==> config.mk <==
export PLATFORM = ihp-sg13g2
export DESIGN_NAME = noc_pci_gather
export DESIGN_NICKNAME = d
export VERILOG_FILES = /design/src/rtl/noc_pci_gather_pkg.sv /design/src/rtl/noc_pci_gather_lane_asm.sv /design/src/rtl/noc_pci_gather.sv
export SDC_FILE = /design/constraint.sdc
export NUM_CORES = 1
export LEC_CHECK = 0
export BUFFER_PORTS_ARGS = -buffer_cell sg13g2_buf_4
export CORE_MARGIN = 25
export CORE_UTILIZATION = 45
export CTS_CLUSTER_DIAMETER = 120
export DETAILED_ROUTE_END_ITERATION = 8
export PLACE_DENSITY = 0.66
export SLEW_MARGIN = 20
export SYNTH_ARGS = -nofsm -noshare
export SYNTH_HDL_FRONTEND = slang
export SYNTH_SLANG_ARGS = --single-unit
export TNS_END_PERCENT = 10
==> constraint.sdc <==
create_clock -name clk -period 2.65 [get_ports clk]
set_input_delay 0.1325 -clock clk [delete_from_list [all_inputs] [get_ports clk]]
set_output_delay 0.1325 -clock clk [all_outputs]
set_load 0.05 [all_outputs]
==> src/rtl/noc_pci_gather_pkg.sv <==
// Shared NoC/PCIe geometry for the gather (return) path and the scatter side.
// Also holds the header field offsets inside a flit.
package noc_pci_gather_pkg;

  localparam int NPG_DATA_W  = 32;
  localparam int NPG_X_W     = 2;
  localparam int NPG_Y_W     = 2;
  localparam int NPG_TOTAL_W = NPG_DATA_W + NPG_X_W + NPG_Y_W;
  localparam int NPG_PCI_W   = 256;
  localparam int NPG_LANES   = NPG_PCI_W / NPG_DATA_W;

  // Header sits directly above the payload: x first, then y.
  localparam int NPG_HDR_X_LSB = NPG_DATA_W;
  localparam int NPG_HDR_Y_LSB = NPG_DATA_W + NPG_X_W;

  function automatic int npg_fill_width(input int lanes);
    return $clog2(lanes + 1);
  endfunction

endpackage

==> src/rtl/noc_pci_gather_lane_asm.sv <==
// Assembly register: lane array, fill counter and lane write decode.
// Exposes a look-ahead view that already includes this cycle's write.
module gather_lane_asm
  import noc_pci_gather_pkg::*;
#(
  parameter int DATA_W = NPG_DATA_W,
  parameter int LANES  = NPG_LANES,
  parameter int FILL_W = npg_fill_width(NPG_LANES)
) (
  input  logic                     clk,
  input  logic                     rst,
  input  logic                     wr_en_i,
  input  logic [DATA_W-1:0]        wr_data_i,
  input  logic                     clr_i,
  output logic [LANES*DATA_W-1:0]  word_nxt_o,
  output logic [FILL_W-1:0]        fill_o,
  output logic [FILL_W-1:0]        fill_nxt_o,
  output logic                     full_o
);

  logic [DATA_W-1:0] lanes_q [LANES];
  logic [DATA_W-1:0] lanes_d [LANES];
  logic [FILL_W-1:0] fill_q;
  logic [FILL_W-1:0] fill_d;

  always_comb begin
    for (int k = 0; k < LANES; k++) begin
      lanes_d[k] = lanes_q[k];
      if (wr_en_i && (fill_q == FILL_W'(k))) begin
        lanes_d[k] = wr_data_i;
      end
    end
    fill_d = fill_q + FILL_W'(wr_en_i);
  end

  always_comb begin
    word_nxt_o = '0;
    for (int k = 0; k < LANES; k++) begin
      word_nxt_o[DATA_W*k +: DATA_W] = lanes_d[k];
    end
  end

  assign fill_o     = fill_q;
  assign fill_nxt_o = fill_d;
  assign full_o     = (fill_q == FILL_W'(LANES));

  // Clearing lanes on transfer keeps unused lanes of the next beat at zero.
  always_ff @(posedge clk) begin
    if (rst || clr_i) begin
      fill_q <= '0;
      for (int k = 0; k < LANES; k++) begin
        lanes_q[k] <= '0;
      end
    end else begin
      fill_q <= fill_d;
      for (int k = 0; k < LANES; k++) begin
        lanes_q[k] <= lanes_d[k];
      end
    end
  end

endmodule

==> src/rtl/noc_pci_gather.sv <==
// Gathers mesh result flits at node (0,0) into 256-bit PCIe beats.
// Assembly register plus output register give one beat of slack against PCIe backpressure.
module noc_pci_gather
  import noc_pci_gather_pkg::*;
#(
  parameter int DATA_W  = NPG_DATA_W,
  parameter int X_W     = NPG_X_W,
  parameter int Y_W     = NPG_Y_W,
  parameter int TOTAL_W = DATA_W + X_W + Y_W,
  parameter int LANES   = NPG_PCI_W / DATA_W,
  parameter int TIMEOUT = 64
) (
  input  logic                    clk,
  input  logic                    rst,
  input  logic                    i_valid,
  input  logic [TOTAL_W-1:0]      i_data,
  output logic                    o_ready,
  input  logic                    i_flush,
  output logic [NPG_PCI_W-1:0]    o_data_pci,
  output logic [LANES-1:0]        o_keep_pci,
  output logic                    o_valid_pci,
  input  logic                    i_ready_pci
);

  localparam int PCI_W  = NPG_PCI_W;
  localparam int FILL_W = npg_fill_width(LANES);
  localparam int IDLE_W = (TIMEOUT > 0) ? $clog2(TIMEOUT + 1) : 1;

  logic              accept;
  logic              drain;
  logic              out_free;
  logic              tmo_hit;
  logic              soft_close;
  logic              close;
  logic              transfer;
  logic              full;
  logic [FILL_W-1:0] fill;
  logic [FILL_W-1:0] fill_nxt;
  logic [PCI_W-1:0]  word_nxt;
  logic [LANES-1:0]  keep_nxt;

  logic [IDLE_W-1:0] idle_q, idle_d;
  logic              flush_pend_q, flush_pend_d;
  logic              out_valid_q, out_valid_d;
  logic [PCI_W-1:0]  out_data_q, out_data_d;
  logic [LANES-1:0]  out_keep_q, out_keep_d;

  // Routing header is not needed past the exit node.
  logic unused_hdr;
  assign unused_hdr = ^i_data[TOTAL_W-1:DATA_W];

  gather_lane_asm #(
    .DATA_W (DATA_W),
    .LANES  (LANES),
    .FILL_W (FILL_W)
  ) u_asm (
    .clk        (clk),
    .rst        (rst),
    .wr_en_i    (accept),
    .wr_data_i  (i_data[DATA_W-1:0]),
    .clr_i      (transfer),
    .word_nxt_o (word_nxt),
    .fill_o     (fill),
    .fill_nxt_o (fill_nxt),
    .full_o     (full)
  );

  // Handshakes: a flit moves when i_valid && o_ready; a beat moves when
  // o_valid_pci && i_ready_pci. Beat contents are frozen while it waits.
  assign o_ready  = !full;
  assign accept   = i_valid && !full;
  assign drain    = out_valid_q && i_ready_pci;
  assign out_free = !out_valid_q || drain;

  assign tmo_hit    = (TIMEOUT != 0) && (idle_q == IDLE_W'(TIMEOUT)) && (fill != '0);
  assign soft_close = (i_flush && (fill_nxt != '0)) || tmo_hit;
  assign close      = (fill_nxt == FILL_W'(LANES)) || soft_close || flush_pend_q;
  assign transfer   = close && out_free && (fill_nxt != '0);

  always_comb begin
    for (int k = 0; k < LANES; k++) begin
      keep_nxt[k] = (FILL_W'(k) < fill_nxt);
    end
  end

  always_comb begin
    idle_d       = idle_q;
    flush_pend_d = flush_pend_q;
    out_valid_d  = out_valid_q;
    out_data_d   = out_data_q;
    out_keep_d   = out_keep_q;

    if (accept || transfer) begin
      idle_d = '0;
    end else if ((fill != '0) && !flush_pend_q && (idle_q != IDLE_W'(TIMEOUT))) begin
      idle_d = idle_q + 1'b1;
    end

    // A blocked flush/timeout close waits here until the output frees up.
    if (transfer) begin
      flush_pend_d = 1'b0;
    end else if (soft_close) begin
      flush_pend_d = 1'b1;
    end

    if (transfer) begin
      out_valid_d = 1'b1;
      out_data_d  = word_nxt;
      out_keep_d  = keep_nxt;
    end else if (drain) begin
      out_valid_d = 1'b0;
      out_data_d  = '0;
      out_keep_d  = '0;
    end
  end

  always_ff @(posedge clk) begin
    if (rst) begin
      idle_q       <= '0;
      flush_pend_q <= 1'b0;
      out_valid_q  <= 1'b0;
      out_data_q   <= '0;
      out_keep_q   <= '0;
    end else begin
      idle_q       <= idle_d;
      flush_pend_q <= flush_pend_d;
      out_valid_q  <= out_valid_d;
      out_data_q   <= out_data_d;
      out_keep_q   <= out_keep_d;
    end
  end

  assign o_valid_pci = out_valid_q;
  assign o_data_pci  = out_data_q;
  assign o_keep_pci  = out_keep_q;

endmodule

==> impl_metrics.ini, run 1 <==
[timing]
fin_crit_ns = 2.30
drv_fanout = 1
relSlewSlack_pct = 77.8
rsz0062_at_grt = no
hold_viol = 0
setup-tns-final_ns = 0
skew_ns = 0.00908
whs_ns = 0.0566
worst_slew_pin_slew_ns = 0.557
worst_slack_ns = 0.352
fmax_mhz = 435
setup_viol = 0
fin_crit_sh_pct = 86.7
slew_viol_final = 0

[grt]
grt_pass1_vias = 17741
overflow = 0
grt_max_degree = 17
antenna_found_initial = 2
track_usage_pct = 9.48
grt_pass1_wl_mm = 141

[job]
drv_cap = 0

[routing]
postRouteAntennaNets = 0
routedWlPerCell_um = 34.2
drc = 0
totalWireLength_mm = 98.4
dr.pass1.iters = 5
drt-initial-drc-count = 800
vias_per_cell = 5.69
vias = 16364

[clocking]
cts_root_buffer = buf_16
cts-resized-gates = 0
clockBufferDepth = 3
cts_made_buffers = 84
cts_tree = done
htreeDepth = 4
clkSinkCount = 532
clkTransAtPathRegs_ns = 0.03
clk-insertion-delay-late_ns = 0.34

[status]
violations = fanout limit
status = complete, but fails checks

[placement]
dp.cells = 2774
hpwlAfterDp_mm = 74.2
io_buffers = 302
place.gp.congestion = 0.557
place_area_um2 = 51500
dp_slack_ns = 0.416

[min_path]
min_from = i_flush
whs_path_depth = 3
hold_class = input pin to register
hold_path_end = flush_pend_q

[yosys]
yosysUniqueCellTypes = 32
netlist_area_um2 = 45000
postSynthCellCount = 1890
yosys_warnings = 1
ys_seq_area_share_pct = 57.9
ys_ff_latch = 532
synth.avg_cell_area_um2 = 23.8

[setup_path]
path_class = register to register
arrival_ns = 2.52
regToRegEndpoint = o_data_pci[154]
crit_fanout = 8
critPathLaunchType = register
rr_worst_depth = 10
crit_path_end_kind = register
critPathRequiredTime_ns = 2.87
r2r_slack_ns = 0.35
reg2reg_from = u_asm.fill_o[1]

[power]
power_frac_clock_pct = 39.7
p_per_area_nw_per_um2 = 354
comb_power_share_pct = 4.6
leakage_nw = 3100
p_sw_mw = 3.21
swShare_pct = 16.2
finalPower_mw = 19.8
p_seq_share_pct = 55.7
power.internal_mw = 16.6
irDropWorstVdd_v = 0.00768

[layout]
fillCellCount = 5031
layout.nets = 2903
area_growth_pct = 24.2
multi_input_comb_area_um2 = 15000
drive_gt1_share_pct = 14.6
finalInstanceArea_um2 = 55900
final-seq-area_um2 = 26100
final_cells = 2874
fin_util_pct = 56.5
insertedDiodeCount = 0

[floorplan]
die_area_um2 = 134000
io_pins = 307
die_h_um = 366
taps = 0
num_rows = 83
start_util_pct = 45.5
die_w_um = 366
core_um2 = 98900
[cells in the mapped netlist]
library cell	count	area (um2)
a21o_1	264	3350
buf_8	37	873
buf_4	27	392
xor2_1	2	29.0
nor3_1	11	99.8
and4_1	265	3850
buf_1	99	719
inv_1	5	27.2
or4_1	1	14.5
buf_2	32	290
dfrbpq_1	532	26100
nor2b_1	4	36.3
nand3_1	5	45.4
nand2b_1	2	18.1
and3_1	2	25.4
nor4_1	1	10.9
a21oi_2	1	14.5
mux2_1	256	4640
a21oi_1	3	27.2
o21ai_1	3	27.2
buf_16	36	1630
nand2_1	12	87.1
inv_2	1	7.26
nand4_1	2	21.8
and2_1	260	2360
nor2_2	2	21.8
nor2_1	7	50.8
tiehi	1	7.26
nor4_2	3	65.3
or2_1	2	18.1
xnor2_1	7	102
a221oi_1	5	72.6
[registers in the layout, summed over array words and instances, names as in the netlist]
name / count
o_data_pci: 256
o_keep_pci: 8
idle_q: 7
u_asm.lanes_q: 256
u_asm.fill_o: 4
flush_pend_q: 1
[worst max path at each step]
stage / end / startpoint / slack (ns) / cells past startpoint
final: o_data_pci[154] / u_asm.fill_o[1] / 0.35 / 10
after global routing: o_data_pci[29] / u_asm.fill_o[1] / 0.24 / 10
after CTS: o_data_pci[154] / u_asm.fill_o[1] / 0.40 / 10
after detailed placement: o_data_pci[154] / u_asm.fill_o[1] / 0.42 / 10
after global placement: o_data_pci[29] / u_asm.fill_o[1] / 0.43 / 10
after floorplan: u_asm.lanes_q[0][100] / u_asm.fill_o[1] / 1.20 / 11
[routing by layer]
layer,wire [um],GRT usage (%),vias up
Metal5,0,0,-
Metal3,44700,15.7,207
Metal1,-,-,8587
Metal2,51800,22.7,7570
Metal4,1950,0.237,0
[power by group through the flow]
stage,combinational [mW],sequential (mW),clock (mW)
final,0.917,11.0,7.85
after global placement,0.890,11.1,0
after floorplan,0.787,11.2,0
after global routing,1.02,11.0,8.20
after CTS,0.913,11.0,7.91
after detailed placement,0.906,11.1,0
[cell families after synthesis]
family / Yosys count / share of synthesized area (%)
simple gates: 579 / 14.9
flops: 532 / 57.9
compound gates: 276 / 7.77
mux: 256 / 10.3
buf+inv: 237 / 8.76
xor+xnor: 9 / 0.290
other cells: 1 / 0.0161
[cell type report]
type	count	area share, %
Timing Repair Buffer	586	11.7
Inverter	6	0.0617
Clock buffer	97	7.87
Multi-Input combinational cell	1120	26.8
Sequential cell	532	46.6
Clock inverter	1	0.0195
Tie cell	532	6.91
[worst max-delay path, stage by stage (launching register included)]
cell      delay (ns)
dfrbpq_1        0.21
buf_1           0.15
and4_1          0.26
a221oi_1        0.11
a221oi_1        0.36
buf_1           0.33
buf_1           0.22
buf_1           0.13
buf_1           0.15
and4_1          0.19
a21o_1          0.08
[timing repair]
action                    in CTS  in global routing
hold endpoints to repair       2                  0
setup buffers                  0                  0
hold buffers                   2                  0
[layout by cell type, fill, tap and decap left out, drive strengths merged]
cell type / count
nor4: 4
tiehi: 532
xnor2: 7
o21ai: 3
buf: 681
dfrbpq: 532
nor2b: 4
inv: 7
mux2: 256
nor3: 11
and2: 260
dlygate4sd3: 2
nand2b: 2
nand2: 12
a21oi: 4
or4: 1
xor2: 2
nor2: 9
a221oi: 5
a21o: 264
nand3: 5
and3: 2
or2: 2
and4: 265
nand4: 2
(Power assumes the default switching activity.)
==> run 2: changes to the inputs <==
--- a/config.mk
+++ b/config.mk
@@ -5,6 +5,7 @@
 export SDC_FILE = /design/constraint.sdc
 export NUM_CORES = 1
 export LEC_CHECK = 0
+export ABC_AREA = 1
 export BUFFER_PORTS_ARGS = -buffer_cell sg13g2_buf_4
 export CORE_MARGIN = 25
 export CORE_UTILIZATION = 45
==> run 2 against run 1 <==
The run still ends with fanout limit unresolved. Clock skew increased by 0.0014 ns. Sequential share of layout area decreased by 0.34 points. Sequential cell count unchanged. Worst hold slack improved by 0.0078 ns. Global-route usage increased by 1.0 points. Critical path depth increased by 3. Via count increased by 20%. Non-clock buffer count increased by 69. Sequential power about the same. Routed wire length increased by 8.4%.
==> impl_metrics.ini, run 2 <==
[power]
p_per_area_nw_per_um2 = 363
leakage_nw = 2850
irDropWorstVdd_v = 0.00902

[grt]
grt_pass1_wl_mm = 157
antenna_found_initial = 0
grt_pass1_vias = 20831
overflow = 0
grt_max_degree = 17
track_usage_pct = 10.5

[clocking]
holdBufCountCts = 0
cts_tree = done
cts_made_buffers = 84
clk-insertion-delay-late_ns = 0.34
cts_setup_buffers = 0
htreeDepth = 4
clkSinkCount = 532
clockBufferDepth = 3
cts-resized-gates = 0
cts_root_buffer = buf_16
clkTransAtPathRegs_ns = 0.02

[floorplan]
die_h_um = 362
taps = 0
die_w_um = 362
start_util_pct = 45.3
die_area_um2 = 131000
io_pins = 307
core_um2 = 96400
num_rows = 82

[layout]
insertedDiodeCount = 0
fin_util_pct = 58.4
layout_common_cells = dfrbpq_1, tiehi, nand3_1
layout.nets = 3532
area_growth_pct = 28.8
drive_gt1_share_pct = 14.5
final_cells = 3503
fillCellCount = 5073

[timing]
fmax_mhz = 443
worst_slew_pin_slew_ns = 0.656
setup_viol = 0
fin_crit_ns = 2.26
rsz0062_at_grt = no
whs_ns = 0.0643
relSlewSlack_pct = 73.8
slew_viol_final = 0
fin_crit_sh_pct = 85.2
skew_ns = 0.0105
setup-tns-final_ns = 0
drv_fanout = 1
hold_viol = 0

[routing]
postRouteAntennaNets = 0
vias_per_cell = 5.63
dr.pass1.iters = 5
totalWireLength_mm = 107
routedWlPerCell_um = 30.5
vias = 19708
drt-initial-drc-count = 1035
drc = 0

[yosys]
yosysTopAreaCell = dfrbpq_1
synth.avg_cell_area_um2 = 17.7
netlist_area_um2 = 43700
synth_ff_type = dfrbpq_1
yosys.cell_count.top_type = dfrbpq_1
yosysTopAreaCellShare_pct = 59.6
ys_ff_latch = 532
yosysUniqueCellTypes = 25
postSynthCellCount = 2463
yosys_warnings = 1
synth_area_leaders = dfrbpq_1, nand3_1, a21oi_1, o21ai_1, nand2_1
synthTopCellsByCount = dfrbpq_1, nand3_1, a21oi_1, nand2_1, o21ai_1
ys_seq_area_share_pct = 59.6

[setup_path]
r2r_slack_ns = 0.39
crit_path_end_kind = register
critPathLaunchType = register
arrival_ns = 2.46
crit_fanout = 8
critPathRequiredTime_ns = 2.86
path_class = register to register

[job]
drv_cap = 0

[placement]
dp.cells = 3405
io_buffers = 302
place.gp.congestion = 0.579
hpwlAfterDp_mm = 80.6

[min_path]
hold_class = input pin to register

[status]
violations = fanout limit
status = complete, but fails checks
-- run 2: changes by cell type after synthesis, sizes merged, moves of 43 or more --
cell and delta:
o21ai +221, and4 -265, and2 -258, a21o -264
nand3 +525, nor2 +43, nor2b +258, mux2 -256
a21oi +296, nand2 +240
-- run 2: routing by layer --
layer	routed length (um)	vias up	global-route usage, %
Metal1	-	10321	-
Metal5	32	-	0
Metal3	54200	347	19.5
Metal4	3240	8	0.761
Metal2	49200	9032	22.1
-- run 2: critical path, stage by stage (launching register included) --
cell	delay (ns)
dfrbpq_1	0.23
inv_1	0.09
nor2_2	0.11
xnor2_1	0.17
nor2b_2	0.20
nand2_2	0.09
nand2_2	0.04
nand3_1	0.13
nand2_2	0.16
nand2b_2	0.20
buf_1	0.22
buf_1	0.20
buf_1	0.20
nor2b_2	0.07
-- run 2: through the flow --
stage / setup slack, ns / cell area, um2 / power [mW]
floorplan: 0.948 / 47600 / 12.3
global placement: 0.509 / 51900 / 12.6
detailed placement: 0.433 / 51900 / 12.6
CTS: 0.408 / 56300 / 20.4
global route: 0.177 / 56300 / 20.9
finish: 0.392 / 56300 / 20.4
-- run 2: layout make-up --
class                           instances  area (um2)  share of cell area (%)
Inverter                               44         240                   0.425
Tie cell                              532        3860                    6.86
Clock inverter                          1        10.9                  0.0193
Clock buffer                           97        4400                    7.81
Multi-Input combinational cell       1642       14800                    26.2
Timing Repair Buffer                  655        6970                    12.4
Sequential cell                       532       26100                    46.3
-- run 2: worst paths after layout --
kind | from | to | cells after the start
max | u_asm.fill_o[1] | u_asm.lanes_q[0][91] | 13
min | i_flush | flush_pend_q | 4
max reg2reg | u_asm.fill_o[1] | u_asm.lanes_q[0][91] | 13
min reg2reg | o_data_pci[9] | o_data_pci[9] | 2
-- run 2: cells by family after synthesis --
family	share of synthesized area, %
flops	59.6
simple gates	22.7
other cells	0.0166
compound gates	10.9
xor+xnor	0.232
buf+inv	6.56
-- run 2: power breakdown --
part | switching, mW | internal [mW] | total, mW
sequential | 0.0386 | 11.1 | 11.1
clock | 2.54 | 5.31 | 7.86
combinational | 1.11 | 0.372 | 1.48
total | 3.69 | 16.7 | 20.4
==> run 3: changes to the inputs <==
--- a/config.mk
+++ b/config.mk
@@ -11,9 +11,10 @@
 export CORE_UTILIZATION = 45
 export CTS_CLUSTER_DIAMETER = 120
 export DETAILED_ROUTE_END_ITERATION = 8
-export PLACE_DENSITY = 0.66
+export PLACE_DENSITY = 0.65
 export SLEW_MARGIN = 20
 export SYNTH_ARGS = -nofsm -noshare
 export SYNTH_HDL_FRONTEND = slang
+export SYNTH_HIERARCHICAL = 1
 export SYNTH_SLANG_ARGS = --single-unit
 export TNS_END_PERCENT = 10
==> run 3 against run 2 <==
The run still ends with fanout limit unresolved. Global-route usage shrank 0.79 points. Largest cell class unchanged. Final cell count is 16% higher. Via count up 3.1%. Synthesized area increased by 10%. Routed wire length is 0.45% higher. Critical path type unchanged. Clock power barely moved.
==> impl_metrics.ini, run 3 <==
[routing]
postRouteAntennaNets = 0
totalWireLength_mm = 107
drc = 0
dr.pass1.iters = 5
routedWlPerCell_um = 26.4
vias = 20311
drt-initial-drc-count = 930
vias_per_cell = 5.01

[layout]
area_growth_pct = 25.5
drive_gt1_share_pct = 22.0
fillCellCount = 5885
final_cells = 4058
insertedDiodeCount = 0
fin_util_pct = 57.0
layout_common_cells = nand2_1, dfrbpq_1, tiehi
layout.nets = 4087
final_common_cell = nand2_1

[floorplan]
start_util_pct = 45.4
taps = 0
core_um2 = 106000
io_pins = 307
die_w_um = 377
die_h_um = 377
num_rows = 86
die_area_um2 = 142000

[yosys]
synth.avg_cell_area_um2 = 16.0
ys_ff_latch = 532
yosys_warnings = 4
synthTopCellsByCount = nand2_1, dfrbpq_1, inv_1, nand3_1, nand2_2
synth_ff_type = dfrbpq_1
postSynthCellCount = 3016
netlist_area_um2 = 48200
synth_area_leaders = dfrbpq_1, nand2_1, a21oi_2, nand2_2, nand3_1
yosys.cell_count.top_type = nand2_1
yosysTopAreaCellShare_pct = 54.0
ys_seq_area_share_pct = 54.0
yosysUniqueCellTypes = 27
yosysTopAreaCell = dfrbpq_1

[grt]
grt_max_degree = 17
antenna_found_initial = 0
track_usage_pct = 9.75
grt_pass1_vias = 21010
grt_pass1_wl_mm = 157
overflow = 0

[setup_path]
path_depth = 20
critical_path.max_stage_delay_ns = 0.22
critPathLaunchType = register
crit_slowest_cell = dfrbpq_1
arrival_ns = 2.63
worst_path_most_repeated_cell = inv_1
critPathRequiredTime_ns = 2.87
rr_worst_depth = 20
path_class = register to register
cp_top_family = simple AND/OR/NAND/NOR gates
path_cells = inv_1 -> and3_1 -> nor2b_1 -> nand2_2 -> nor2b_2 -> buf_1 -> xnor2_1 -> inv_1 -> inv_1 -> nand3_1 -> nand2_2 -> nand3_1 -> nand2_2 -> inv_4 -> nor2_1 -> inv_1 -> buf_4 -> buf_1 -> buf_1 -> nor2_1
path_buf_inv = 9
crit_path_end_kind = register
crit_fanout = 8

[placement]
place.gp.congestion = 0.544
dp.cells = 3954
io_buffers = 302
hpwlAfterDp_mm = 81.1

[power]
p_per_area_nw_per_um2 = 357
p_seq_share_pct = 52.5
finalPower_mw = 21.6
power_frac_clock_pct = 36.3
swShare_pct = 19.9
irDropWorstVdd_v = 0.0114
power.internal_mw = 17.3
p_sw_mw = 4.30
leakage_nw = 3200
comb_power_share_pct = 11.1

[clocking]
cts_root_buffer = buf_16
clk-insertion-delay-late_ns = 0.35
clkTransAtPathRegs_ns = 0.02
cts_made_buffers = 84
htreeDepth = 4
clkSinkCount = 532
clockBufferDepth = 3
cts_tree = done

[min_path]
hold_class = input pin to register
whs_path_depth = 4

[status]
violations = fanout limit
status = complete, but fails checks

[timing]
setup_viol = 0
slew_viol_final = 0
rsz0062_at_grt = yes
fin_crit_sh_pct = 91.0
fin_crit_ns = 2.41
worst_slew_pin_slew_ns = 0.608
hold_viol = 0
relSlewSlack_pct = 75.8
fmax_mhz = 415
drv_fanout = 1
skew_ns = 0.0188

[job]
drv_cap = 0
==> run 3: what timing repair did <==
item / in CTS / in global routing
setup buffers: 0 / 4
hold buffers: 1 / 1
setup endpoints to repair: 26 / 195
hold endpoints to repair: 1 / 1
gates cloned: 0 / 0
gates resized for setup: 1 / 21
==> run 3: cells by family (layout without fill, tap and decap cells) <==
family	count (synthesis)	count (layout)	share of synthesized area, %
flip-flops	532	532	54.0
buffers and inverters	579	1091	10.2
AO/OA/AOI/OAI	272	272	7.26
XOR/XNOR	5	5	0.150
other	2	532	0.0301
AND/OR/NAND/NOR	1626	1626	28.4
==> run 3: power groups by stage <==
stage	combinational, mW	clock, mW	sequential (mW)
floorplan	1.85	0	11.6
global placement	2.39	0	11.4
detailed placement	2.40	0	11.4
CTS	2.41	7.93	11.4
global route	2.68	8.24	11.4
finish	2.41	7.86	11.4
==> run 3: layer usage <==
metal,wire (um),global-route usage (%)
Metal5,62,0
Metal3,49200,16.2
Metal4,2920,0.150
Metal2,55000,23.3
==> run 3: worst register-to-register path, stage delays in order (launching register included) <==
cell	delay (ns)
dfrbpq_1	0.22
inv_1	0.06
and3_1	0.10
nor2b_1	0.11
nand2_2	0.10
nor2b_2	0.09
buf_1	0.10
xnor2_1	0.10
inv_1	0.07
inv_1	0.05
nand3_1	0.13
nand2_2	0.06
nand3_1	0.14
nand2_2	0.12
inv_4	0.09
nor2_1	0.11
inv_1	0.06
buf_4	0.12
buf_1	0.16
buf_1	0.19
nor2_1	0.11
==> run 3: worst paths after layout <==
kind	from	to	slack, ns
setup reg to reg	u_asm/fill_o[2]	u_asm/lanes_q[1][52]	0.24
hold reg to reg	o_data_pci[244]	o_data_pci[244]	0.30
setup / recovery	u_asm/fill_o[2]	u_asm/lanes_q[1][52]	0.24
hold / removal	rst	o_keep_pci[1]	0.15
==> run 3: area by class of cell <==
| cell class | count | area (um2) | area share, % |
|---|---|---|---|
| clock inverter | 1 | 10.9 | 0.0180 |
| multi-input combinational | 1903 | 17300 | 28.5 |
| sequential | 532 | 26100 | 43.0 |
| clock buffer | 97 | 4400 | 7.27 |
| tie | 532 | 3860 | 6.38 |
| timing repair buffer | 620 | 6900 | 11.4 |
| inverter | 373 | 2040 | 3.37 |
==> run 3: stage by stage <==
step | setup slack (ns) | TNS (ns) | hold slack, ns | cell area, um2
5_1_grt | -0.0200 | -0.0884 | 0.0786 | 60500
2_1_floorplan | 0.346 | 0 | 0.281 | 52100
6_report | 0.238 | 0 | 0.151 | 60500
4_1_cts | 0.0494 | 0 | 0.0351 | 60400
3_5_place_dp | -0.0361 | -0.409 | 0.293 | 56000
3_3_place_gp | 0.0973 | 0 | 0.292 | 56000
